===== config.mk =====
export PLATFORM = asap7
export DESIGN_NAME = dma_seq
export DESIGN_NICKNAME = d
export VERILOG_FILES = /design/src/rtl/dma_seq_pkg.sv /design/src/rtl/dma_seq_fifo.sv /design/src/rtl/dma_seq.sv
export SDC_FILE = /design/constraint.sdc
export NUM_CORES = 1
export LEC_CHECK = 0
export ABC_AREA = 0
export BUFFER_PORTS_ARGS = -buffer_cell BUFx2_ASAP7_75t_R
export CORE_UTILIZATION = 63
export CORNER = WC
export CTS_CLUSTER_SIZE = 24
export DETAILED_ROUTE_END_ITERATION = 10
export PLACE_DENSITY = 0.95
export SETUP_SLACK_MARGIN = 50.0
export SKIP_CTS_REPAIR_TIMING = 1
export SYNTH_ARGS = -nofsm -noshare
export SYNTH_HDL_FRONTEND = slang
export SYNTH_SLANG_ARGS = --single-unit

===== constraint.sdc =====
# times in ps, capacitances in fF
create_clock -name clk -period 1300 [get_ports clk]
set_input_delay 0 -clock clk [delete_from_list [all_inputs] [get_ports clk]]
set_output_delay 0 -clock clk [all_outputs]
set_load 5 [all_outputs]

===== src/rtl/dma_seq_pkg.sv =====
// Shared definitions for the DMA descriptor sequencer: state encoding,
// DMA register addresses, START command codes and the run-wait timeout.
package dma_seq_pkg;

  typedef enum logic [2:0] {
    S_IDLE      = 3'd0,
    S_W_IO      = 3'd1,
    S_W_MEM     = 3'd2,
    S_W_CNT     = 3'd3,
    S_W_START   = 3'd4,
    S_WAIT_RUN  = 3'd5,
    S_WAIT_DONE = 3'd6
  } seq_state_t;

  localparam logic [13:0] ADR_START = 14'h3FF0;
  localparam logic [13:0] ADR_IOSTR = 14'h3FF1;
  localparam logic [13:0] ADR_MESTR = 14'h3FF2;
  localparam logic [13:0] ADR_DCNTR = 14'h3FF3;

  localparam logic [1:0] START_IO2MEM = 2'b01;
  localparam logic [1:0] START_MEM2IO = 2'b10;

  // Cycles spent in WAIT_RUN before a DMA that never starts is written off
  localparam int unsigned RUN_TIMEOUT = 2;

  function automatic logic [1:0] start_code(input logic dir);
    return dir ? START_MEM2IO : START_IO2MEM;
  endfunction

endpackage


===== src/rtl/dma_seq_fifo.sv =====
// Descriptor FIFO: synchronous, wrap-bit pointers, exact level output and a
// synchronous clear. A push while full is taken when a pop frees the slot.
module dma_seq_fifo
  import dma_seq_pkg::*;
#(
  parameter int WIDTH  = 48,
  parameter int QDEPTH = 4,
  parameter int QAW    = 2
) (
  input  logic             clk,
  input  logic             rst_n,
  input  logic             clr,
  input  logic             push,
  input  logic             pop,
  input  logic [WIDTH-1:0] wdata,
  output logic [WIDTH-1:0] rdata,
  output logic             full,
  output logic             empty,
  output logic [QAW:0]     level
);

  localparam logic [QAW:0] PTR_ONE = (QAW+1)'(1);

  logic [WIDTH-1:0] mem [QDEPTH];
  logic [QAW:0]     wr_ptr;
  logic [QAW:0]     rd_ptr;
  logic             do_push;
  logic             do_pop;

  assign level   = wr_ptr - rd_ptr;
  assign empty   = (wr_ptr == rd_ptr);
  assign full    = (wr_ptr[QAW] != rd_ptr[QAW]) &&
                   (wr_ptr[QAW-1:0] == rd_ptr[QAW-1:0]);
  assign do_pop  = pop && !empty && !clr;
  assign do_push = push && (!full || do_pop) && !clr;
  assign rdata   = mem[rd_ptr[QAW-1:0]];

  always_ff @(posedge clk or negedge rst_n) begin
    if (!rst_n) begin
      wr_ptr <= '0;
      rd_ptr <= '0;
    end else if (clr) begin
      wr_ptr <= '0;
      rd_ptr <= '0;
    end else begin
      if (do_push) wr_ptr <= wr_ptr + PTR_ONE;
      if (do_pop)  rd_ptr <= rd_ptr + PTR_ONE;
    end
  end

  always_ff @(posedge clk) begin
    if (do_push) mem[wr_ptr[QAW-1:0]] <= wdata;
  end

endmodule


===== src/rtl/dma_seq.sv =====
// Descriptor sequencer and register-port arbiter in front of the DMA write port.
// Optional completion interrupt (irq / irq_clr) is built with DMA_SEQ_IRQ_EN.
//
// state       | meaning
// S_IDLE      | wait for a queued descriptor and an idle DMA
// S_W_IO      | write IOSTR from the FIFO head
// S_W_MEM     | write MESTR from the FIFO head
// S_W_CNT     | write DCNTR from the FIFO head
// S_W_START   | write START, pop the head
// S_WAIT_RUN  | wait for the DMA to report run (bounded)
// S_WAIT_DONE | wait for run to drop, then pulse done
module dma_seq
  import dma_seq_pkg::*;
#(
  parameter int DWIDTH = 14,
  parameter int QDEPTH = 4,
  parameter int QAW    = 2
) (
  input  logic              clk,
  input  logic              rst_n,
  input  logic              rst_pipe,
  input  logic              desc_valid,
  output logic              desc_ready,
  input  logic              desc_dir,
  input  logic [17:0]       desc_io_adr,
  input  logic [DWIDTH-1:0] desc_mem_adr,
  input  logic [DWIDTH:0]   desc_cnt,
  input  logic              cpu_io_we,
  input  logic [13:0]       cpu_io_wadr,
  input  logic [31:0]       cpu_io_wdata,
  output logic              dma_io_we,
  output logic [13:0]       dma_io_wadr,
  output logic [31:0]       dma_io_wdata,
  input  logic [1:0]        dma_run,
  output logic              seq_busy,
  output logic [QAW:0]      q_level,
  output logic              done_pulse
`ifdef DMA_SEQ_IRQ_EN
  ,
  output logic              irq,
  input  logic              irq_clr
`endif
);

  localparam int          FW       = 1 + 18 + DWIDTH + DWIDTH + 1;
  localparam logic [1:0]  TMR_LOAD = 2'(RUN_TIMEOUT - 1);

  seq_state_t        state_q, state_d;
  logic [1:0]        run_tmr;
  logic [FW-1:0]     fifo_rdata;
  logic              fifo_full, fifo_empty, fifo_pop;
  logic              hd_dir;
  logic [17:0]       hd_io;
  logic [DWIDTH-1:0] hd_mem;
  logic [DWIDTH:0]   hd_cnt;
  logic              seq_we;
  logic [13:0]       seq_adr;
  logic [31:0]       seq_wdata;

  dma_seq_fifo #(
    .WIDTH  (FW),
    .QDEPTH (QDEPTH),
    .QAW    (QAW)
  ) u_fifo (
    .clk   (clk),
    .rst_n (rst_n),
    .clr   (rst_pipe),
    .push  (desc_valid),
    .pop   (fifo_pop),
    .wdata ({desc_dir, desc_io_adr, desc_mem_adr, desc_cnt}),
    .rdata (fifo_rdata),
    .full  (fifo_full),
    .empty (fifo_empty),
    .level (q_level)
  );

  assign {hd_dir, hd_io, hd_mem, hd_cnt} = fifo_rdata;

  assign desc_ready = !fifo_full || fifo_pop;
  assign seq_busy   = (state_q != S_IDLE) || !fifo_empty;

  always_ff @(posedge clk or negedge rst_n) begin
    if (!rst_n)        state_q <= S_IDLE;
    else if (rst_pipe) state_q <= S_IDLE;
    else               state_q <= state_d;
  end

  // Run-wait timer reloads whenever the FSM is outside WAIT_RUN
  always_ff @(posedge clk or negedge rst_n) begin
    if (!rst_n)                     run_tmr <= TMR_LOAD;
    else if (state_q != S_WAIT_RUN) run_tmr <= TMR_LOAD;
    else if (run_tmr != 2'd0)       run_tmr <= run_tmr - 2'd1;
  end

  always_comb begin
    state_d    = state_q;
    seq_we     = 1'b0;
    seq_adr    = '0;
    seq_wdata  = '0;
    fifo_pop   = 1'b0;
    done_pulse = 1'b0;
    if (!rst_pipe) begin
      case (state_q)
        S_IDLE: begin
          if (!fifo_empty && dma_run == 2'b00) begin
            if (hd_cnt == '0) begin
              fifo_pop   = 1'b1;
              done_pulse = 1'b1;
            end else begin
              state_d = S_W_IO;
            end
          end
        end
        S_W_IO: begin
          seq_we    = 1'b1;
          seq_adr   = ADR_IOSTR;
          seq_wdata = {12'd0, hd_io, 2'b00};
          if (!cpu_io_we) state_d = S_W_MEM;
        end
        S_W_MEM: begin
          seq_we    = 1'b1;
          seq_adr   = ADR_MESTR;
          seq_wdata = 32'({hd_mem, 2'b00});
          if (!cpu_io_we) state_d = S_W_CNT;
        end
        S_W_CNT: begin
          seq_we    = 1'b1;
          seq_adr   = ADR_DCNTR;
          seq_wdata = 32'(hd_cnt);
          if (!cpu_io_we) state_d = S_W_START;
        end
        S_W_START: begin
          seq_we    = 1'b1;
          seq_adr   = ADR_START;
          seq_wdata = {30'd0, start_code(hd_dir)};
          if (!cpu_io_we) begin
            fifo_pop = 1'b1;
            state_d  = S_WAIT_RUN;
          end
        end
        S_WAIT_RUN: begin
          if (dma_run != 2'b00) begin
            state_d = S_WAIT_DONE;
          end else if (run_tmr == 2'd0) begin
            done_pulse = 1'b1;
            state_d    = S_IDLE;
          end
        end
        S_WAIT_DONE: begin
          if (dma_run == 2'b00) begin
            done_pulse = 1'b1;
            state_d    = S_IDLE;
          end
        end
        default: state_d = S_IDLE;
      endcase
    end
  end

  // CPU always owns the port when it writes; sequencer fills idle cycles
  always_comb begin
    dma_io_we    = 1'b0;
    dma_io_wadr  = '0;
    dma_io_wdata = '0;
    if (cpu_io_we) begin
      dma_io_we    = 1'b1;
      dma_io_wadr  = cpu_io_wadr;
      dma_io_wdata = cpu_io_wdata;
    end else if (seq_we) begin
      dma_io_we    = 1'b1;
      dma_io_wadr  = seq_adr;
      dma_io_wdata = seq_wdata;
    end
  end

`ifdef DMA_SEQ_IRQ_EN
  logic push_acc;
  logic irq_set;

  assign push_acc = desc_valid && desc_ready && !rst_pipe;
  assign irq_set  = done_pulse && !push_acc && (q_level == (QAW+1)'(fifo_pop));

  always_ff @(posedge clk or negedge rst_n) begin
    if (!rst_n)                    irq <= 1'b0;
    else if (rst_pipe || irq_clr)  irq <= 1'b0;
    else if (irq_set)              irq <= 1'b1;
  end
`endif

endmodule


==> Word level (Yosys, flattened, before mapping) <==
Memories as Yosys holds them, arrays and structs flattened.
Cells that the tools add are included.
{ "totals": {"out_inout_bits": 53, "in_bits": 101, "wordCells": 93, "mem_bits_rw": 192, "reg_bits": 11, "memories": 1} }
{ "op_classes": {"n_reduce_logical": 24, "addsub": 4, "n_mux": 42, "eq_ne": 18} }
{ "mem_list": {"columns": ["memory", "depth", "width", "read_ports", "rd_clocked_by_memory_dff", "write_ports", "line_no", "rtl"], "rows": [
  ["u_fifo.mem", 4, 48, 1, 0, 1, "dma_seq_fifo.sv:24", "logic [WIDTH-1:0] mem [QDEPTH];"]
]} }
{ "ops": {"columns": ["operator", "n"], "rows": [
  ["$pmux 20 s4", 1],
  ["$mux 32", 2],
  ["$pmux 14 s4", 1],
  ["$mux 14", 3],
  ["$mux 3", 14],
  ["$ne 3x3->1 const B", 8],
  ["$pmux 3 s7", 1],
  ["$mux 20", 1],
  ["$logic_not 15->1", 1],
  ["$mux 1", 14],
  ["$reduce_bool 2->1", 5],
  ["$eq 3x3->1 const B", 3],
  ["$reduce_and 8->1", 1],
  ["$add 3x1->3 const B", 2],
  ["$eq 3x2->1 const B", 2],
  ["$logic_and 1x1->1", 6],
  ["$mux 2", 3],
  ["$logic_not 2->1", 2],
  ["$ne 4x4->1 const B", 1],
  ["$reduce_or 4->1", 1],
  ["$eq 3x1->1 const B", 1],
  ["$eq 3x3->1", 1],
  ["$logic_not 1->1", 3],
  ["$logic_not 3->1", 1],
  ["8 further kinds", 10]
]} }

==> Depth between registers and ports, before layout <==
{ "depth": {"ltp_word": 13, "ltp_mapped": 13, "mapped_depth_nobuf": 8} }

==> Cells and area by module <==
A second synthesis with hierarchy kept.
{ "hier_totals": {"cells_unflattened": 1196, "hier_area_um2": 156.108} }
{ "modules_own_cells": {"columns": ["module", "cells_per_inst", "seq_area_each_um2", "n_inst", "area_each_um2"], "rows": [
  ["dma_seq_fifo", 1016, 58.262, 1, 137.519],
  ["dma_seq", 180, 1.895, 1, 18.590]
]} }

==> Worst setup path before layout <==
Ideal clock, no wire load.
{ "synth_timing": {"path_kind": "register -> register", "from": "reg u_fifo.rd_ptr[1]", "to": "reg u_fifo.wr_ptr[2]", "path_buffers": 3, "stages_incl_launch_ff": 12, "setup_ps": 34.1, "required_time_ps": 1265.9, "slack_ps": 617.4, "synth_period_minus_slack_ps": 682.6, "arrival_ps": 648.5, "path_cell_list": "DFFASRHQNx1 INVx2 BUFx2 OA211x2 OR4x1 OR5x1 OR4x2 AO21x2 INVx3 BUFx12f BUFx12f OA21x2"} }
{ "synth_via": {"elab_chain_cells": 12, "elab_cells_between_ends": 18, "cone_classes": "2 x eq/ne; 4 x mux; 11 x reduce/logical; 1 x memory"} }
{ "synth_lines": {"columns": ["element", "line_no", "rtl"], "rows": [
  ["start, declared", "dma_seq_fifo.sv:26", "logic [QAW:0] rd_ptr;"],
  ["start signal, assigned", "dma_seq_fifo.sv:47", "if (do_pop) rd_ptr <= rd_ptr + PTR_ONE;"],
  ["$mem_v2 4x48 / $eq 3x3->1 (equally long branches)", null, null],
  ["$logic_not 15->1 / $logic_not 1->1 (equally long branches)", "dma_seq.sv:106, dma_seq_fifo.sv:34, dma_seq.sv:105", null],
  ["$mux 1 / $logic_and 1x1->1 (equally long branches)", "dma_seq.sv:106, dma_seq.sv:105", null],
  ["$mux 1", "dma_seq.sv:105", "if (!fifo_empty && dma_run == 2'b00) begin"],
  ["$pmux 1 s2", "dma_seq.sv:103", "case (state_q)"],
  ["$mux 1", "dma_seq.sv:102", "if (!rst_pipe) begin"],
  ["$logic_and 1x1->1 (2 in a row)", "dma_seq_fifo.sv:34", "assign do_pop = pop && !empty && !clr;"],
  ["$logic_or 1x1->1 *", "dma_seq_fifo.sv:35", "assign do_push = push && (!full || do_pop) && !clr;"],
  ["$logic_and 1x1->1 * (2 in a row)", "dma_seq_fifo.sv:35", null],
  ["$reduce_bool 2->1 (no source line) *", null, null],
  ["end signal, assigned", "dma_seq_fifo.sv:46", "if (do_push) wr_ptr <= wr_ptr + PTR_ONE;"],
  ["end, declared", "dma_seq_fifo.sv:25", "logic [QAW:0] wr_ptr;"]
]} }
Mark *: on every way between the ends. The rest lies on a longest branch, timed or not.
A chain may end at the register's enable or synchronous reset.

==> Worst setup path in the final report <==
{ "layout_timing": {"from": "reg u_fifo.rd_ptr[1]", "to": "mem u_fifo.mem[0][38]"} }
{ "layout_via": {"elab_chain_cells": 13, "elab_cells_between_ends": 19, "cone_classes": "2 x eq/ne; 6 x mux; 10 x reduce/logical; 1 x memory"} }
{ "layout_lines": {"columns": ["element", "line_no", "rtl"], "rows": [
  ["$mem_v2 4x48 / $eq 3x3->1 (equally long branches)", null, null],
  ["$logic_not 15->1 / $logic_not 1->1 (equally long branches)", "dma_seq.sv:106, dma_seq_fifo.sv:34, dma_seq.sv:105", null],
  ["$mux 1 / $logic_and 1x1->1 (equally long branches)", "dma_seq.sv:106, dma_seq.sv:105", null],
  ["$mux 1", "dma_seq.sv:105", null],
  ["$pmux 1 s2", "dma_seq.sv:103", null],
  ["$mux 1", "dma_seq.sv:102", null],
  ["$logic_and 1x1->1 (2 in a row)", "dma_seq_fifo.sv:34", null],
  ["$logic_or 1x1->1 *", "dma_seq_fifo.sv:35", null],
  ["$logic_and 1x1->1 * (2 in a row)", "dma_seq_fifo.sv:35", null],
  ["$mux 1 *", "dma_seq_fifo.sv:52", "if (do_push) mem[wr_ptr[QAW-1:0]] <= wdata;"],
  ["$mux 1 (not written as such) *", "dma_seq_fifo.sv:52", null],
  ["end, declared", "dma_seq_fifo.sv:24", null]
]} }
Marks and branches as above.

==> run summary <==
Status: completed
Fill cell count: 1029
Flops & latches, synth: 203
Overall die area: 307.1 sq um
Cell taking the most area after synthesis: DFFHQNx1
Total wire length: 3361 um
Distinct cell type count after synthesis: 37
Remaining global-route overflow: 0
Placer Congestion: 0.5728
Startpoint type of the worst setup path: flip-flop
Setup-violating endpoint count in the final report: 0
IO buf count: 153
Cell area after placement: 156.0 sq um
Relative max-transition margin: 9.555%
Ports: 154
Fraction of final layout cells sized beyond drive strength 1: 55.25%
Remaining routing DRC violations: 0
Async set-or-reset flop fraction in the synthesized netlist: 5.419%
Max VDD drop: 1.603 mV
Critical Setup Path Class: reg -> reg
Post-Synthesis Cells: 1157
Detailed Route Iter0 Violations: 255
Number of warnings reported in the yosys synthesis log: 1
Fmax achieved: 888.7 MHz
Worst skew pair latency: 140 ps
Die boundary height: 17.52 um
Ant diodes: 0
Kind of end point of the critical path: flip-flop
Number of clock buffers inserted by TritonCTS: 25
TritonCTS Sinks: 203
Required time worst endpoint: 1416 ps
GRT Util Overall: 11.83%
Top-count cell post-synth: NAND2x1
Most common library cells after synthesis: 219 x NAND2x1, 192 x DFFHQNx1, 179 x OA21x2
Via count of the first global-routing pass: 9709
Final Cycle Share: 86.56%
Worst hold path type: in -> reg
Setup repair after global routing missed its margin: no
# Max-Cap Violations: 0
Worst slew pin tran: 289.4 ps
M3 routed wirelength: 1699 um
Crit path max-delay cell type: DFFASRHQNx1
Wire length of the first global-routing pass: 4794 um
Max Fanout on Critical Path: 74
Final ANT Viol Nets: 0
Leakage power: 2240 nW
Minimum clock period: 1125 ps
Cell-by-cell listing of the critical path: INVx2, OA211x2, OR4x1, OR5x1, OR4x2, AO21x2, BUFx5, NAND2x1, OA21x2, BUFx2
Sequential cell area fraction in the yosys report: 39.62%
Worst clock skew: 11.56 ps
Cell Count, Final, Fillers Out: 1658
Ratio of routed vias to standard cells: 7.158
Number of hold violations in the final report: 0
Power density relative to cell area: 2882 nW/um^2
Cells after DPL: 1350
Fin util: 76.06%
Number of pins exceeding their max-slew limit in the final report: 0
Mean Syn Cell Area: 0.1312 sq um
Startpoint of the lowest-slack hold path: desc_cnt[12]
Clock root buffer: BUFx4
Clock tree from TritonCTS: built
Routed len/inst: 2.027 um
Area inside the core boundary: 238.5 sq um
H-Tree Level Count: 1
Total via count after detailed routing: 11870
Highest cell delay on the worst timing path: 189 ps
Sum of internal, switching and leakage power: 0.5229 mW
Primary flip-flop cell chosen by synthesis mapping: DFFHQNx1
HPWL after DPL: 2043 um
Starting density of the core: 63.66%
Largest net degree at the start of global routing: 93
Die boundary width: 17.52 um
Setup TNS Final: 0 ps
Synthesis-to-layout area growth: 19.47%
Leading cell types by total area after synthesis: DFFHQNx1 37%, NAND2x1 13%, OA21x2 12%
Deepest clock path buffer count: 3
Reg-to-Reg Start: u_fifo.rd_ptr[1]
WL M2: 1166 um
Total length of routed M4 wires: 420 um
Cell Area, Synth: 151.8 sq um
Critical Path Start: u_fifo.rd_ptr[1]
Cell area after layout: 181.4 sq um
Number of placement rows: 57
Clock transition time at the flip-flop clock pins of the worst setup and hold paths: 23 ps
Share of Yosys cell area claimed by the top area cell type: 36.87%
Nets: 1630
First-pass iteration count of the detailed router: 4
Endpoint arrival time on the critical path: 1241 ps
-- layer usage --
layer  vias to the layer above  GRT usage (%)  share of wire (%)
M3                         857          24.89                 51
M4                          90          3.439                 12
M1                        4613              -                  -
M6                           0              0                  0
M5                           0          2.045                2.3
M7                           -              0                  0
M2                        6308          27.09                 35
-- kinds of logic (layout without fill, tap and decap cells) --
family | count (synthesis) | count (layout) | share of synthesized area, %
compound gates | 407 | 407 | 28.52
simple gates | 355 | 355 | 20.65
flops | 203 | 203 | 39.62
buf+inv | 183 | 560 | 10.33
xor+xnor | 6 | 6 | 0.6338
fa+ha+maj | 2 | 2 | 0.2209
other cells | 1 | 11 | 0.02881
-- worst max-delay path: cells and delay by family (launching register included) --
kind | cells | cell delay [ps]
flip-flops | 1 | 189
AND/OR/NAND/NOR | 4 | 284
buffers and inverters | 3 | 319
AO/OA/AOI/OAI | 3 | 259
-- layout by cell type (no fill, tap or decap), types with 2 or more instances in the layout --
cell type / synthesis / routed
AND3x1: 10 / 10
BUFx10: 0 / 3
AO21x2: 23 / 26
AND4x1: 2 / 2
DFFASRHQNx1: 11 / 11
BUFx4f: 12 / 5
BUFx4: 0 / 3
NAND2x1: 219 / 219
OA21x2: 179 / 179
OA211x2: 70 / 70
NOR2x1: 4 / 4
INVx2: 1 / 2
INVx1: 87 / 86
OR3x1: 12 / 12
DFFHQNx1: 192 / 192
BUFx5: 0 / 3
BUFx2: 46 / 433
AO21x1: 64 / 61
AND2x2: 66 / 66
AO32x1: 7 / 7
XNOR2x2: 5 / 5
AOI21x1: 5 / 5
AO221x1: 12 / 12
OR2x2: 30 / 30
OAI21x1: 31 / 31
TIEHIx1: 1 / 11
OR4x1: 9 / 9
BUFx8: 0 / 22
AO22x1: 14 / 14
-- through the flow --
stage / setup slack, ps / hold slack (ps)
2_1_floorplan: 617.4 / -42.84
3_3_place_gp: 263.5 / 12.34
3_5_place_dp: 245.8 / 12.36
4_1_cts: 237.6 / -139.8
5_1_grt: 161.3 / 1.122
6_report: 174.8 / 7.879
-- path summary, 6_finish.rpt --
check | to | slack [ps] | cells past startpoint
min reg2reg | u_fifo.mem[1][4] | 97 | 2
min | u_fifo.mem[2][12] | 8 | 6
max | u_fifo.mem[0][38] | 175 | 10
min in group asynchronous | u_fifo.wr_ptr[2] | 25 | 8
max in group asynchronous | run_tmr[0] | 1213 | 8
max reg2reg | u_fifo.mem[0][38] | 175 | 10
-- report_power, final --
| part | total (mW) | leakage (nW) | switching (mW) | internal, mW |
|---|---|---|---|---|
| registers | 0.232 | 627 | 0.0271 | 0.205 |
| logic | 0.174 | 1500 | 0.0724 | 0.100 |
| clock network | 0.117 | 109 | 0.0499 | 0.0666 |
-- cell type report --
| cell class | instances | area (sq um) | share of cell area [%] |
|---|---|---|---|
| timing repair buffer | 428 | 31.42 | 17.32 |
| tie | 11 | 0.4811 | 0.2652 |
| tap | 114 | 3.324 | 1.833 |
| inverter | 89 | 3.951 | 2.178 |
| sequential | 203 | 60.16 | 33.16 |
| multi-input combinational | 770 | 75.99 | 41.89 |
| clock buffer | 43 | 6.080 | 3.352 |
-- flip-flops by register name, summed over array words and instances (netlist names) --
register       flops
run_tmr            2
u_fifo.mem       192
u_fifo.wr_ptr      3
state_q            3
u_fifo.rd_ptr      3
(Power assumes the default switching activity.)
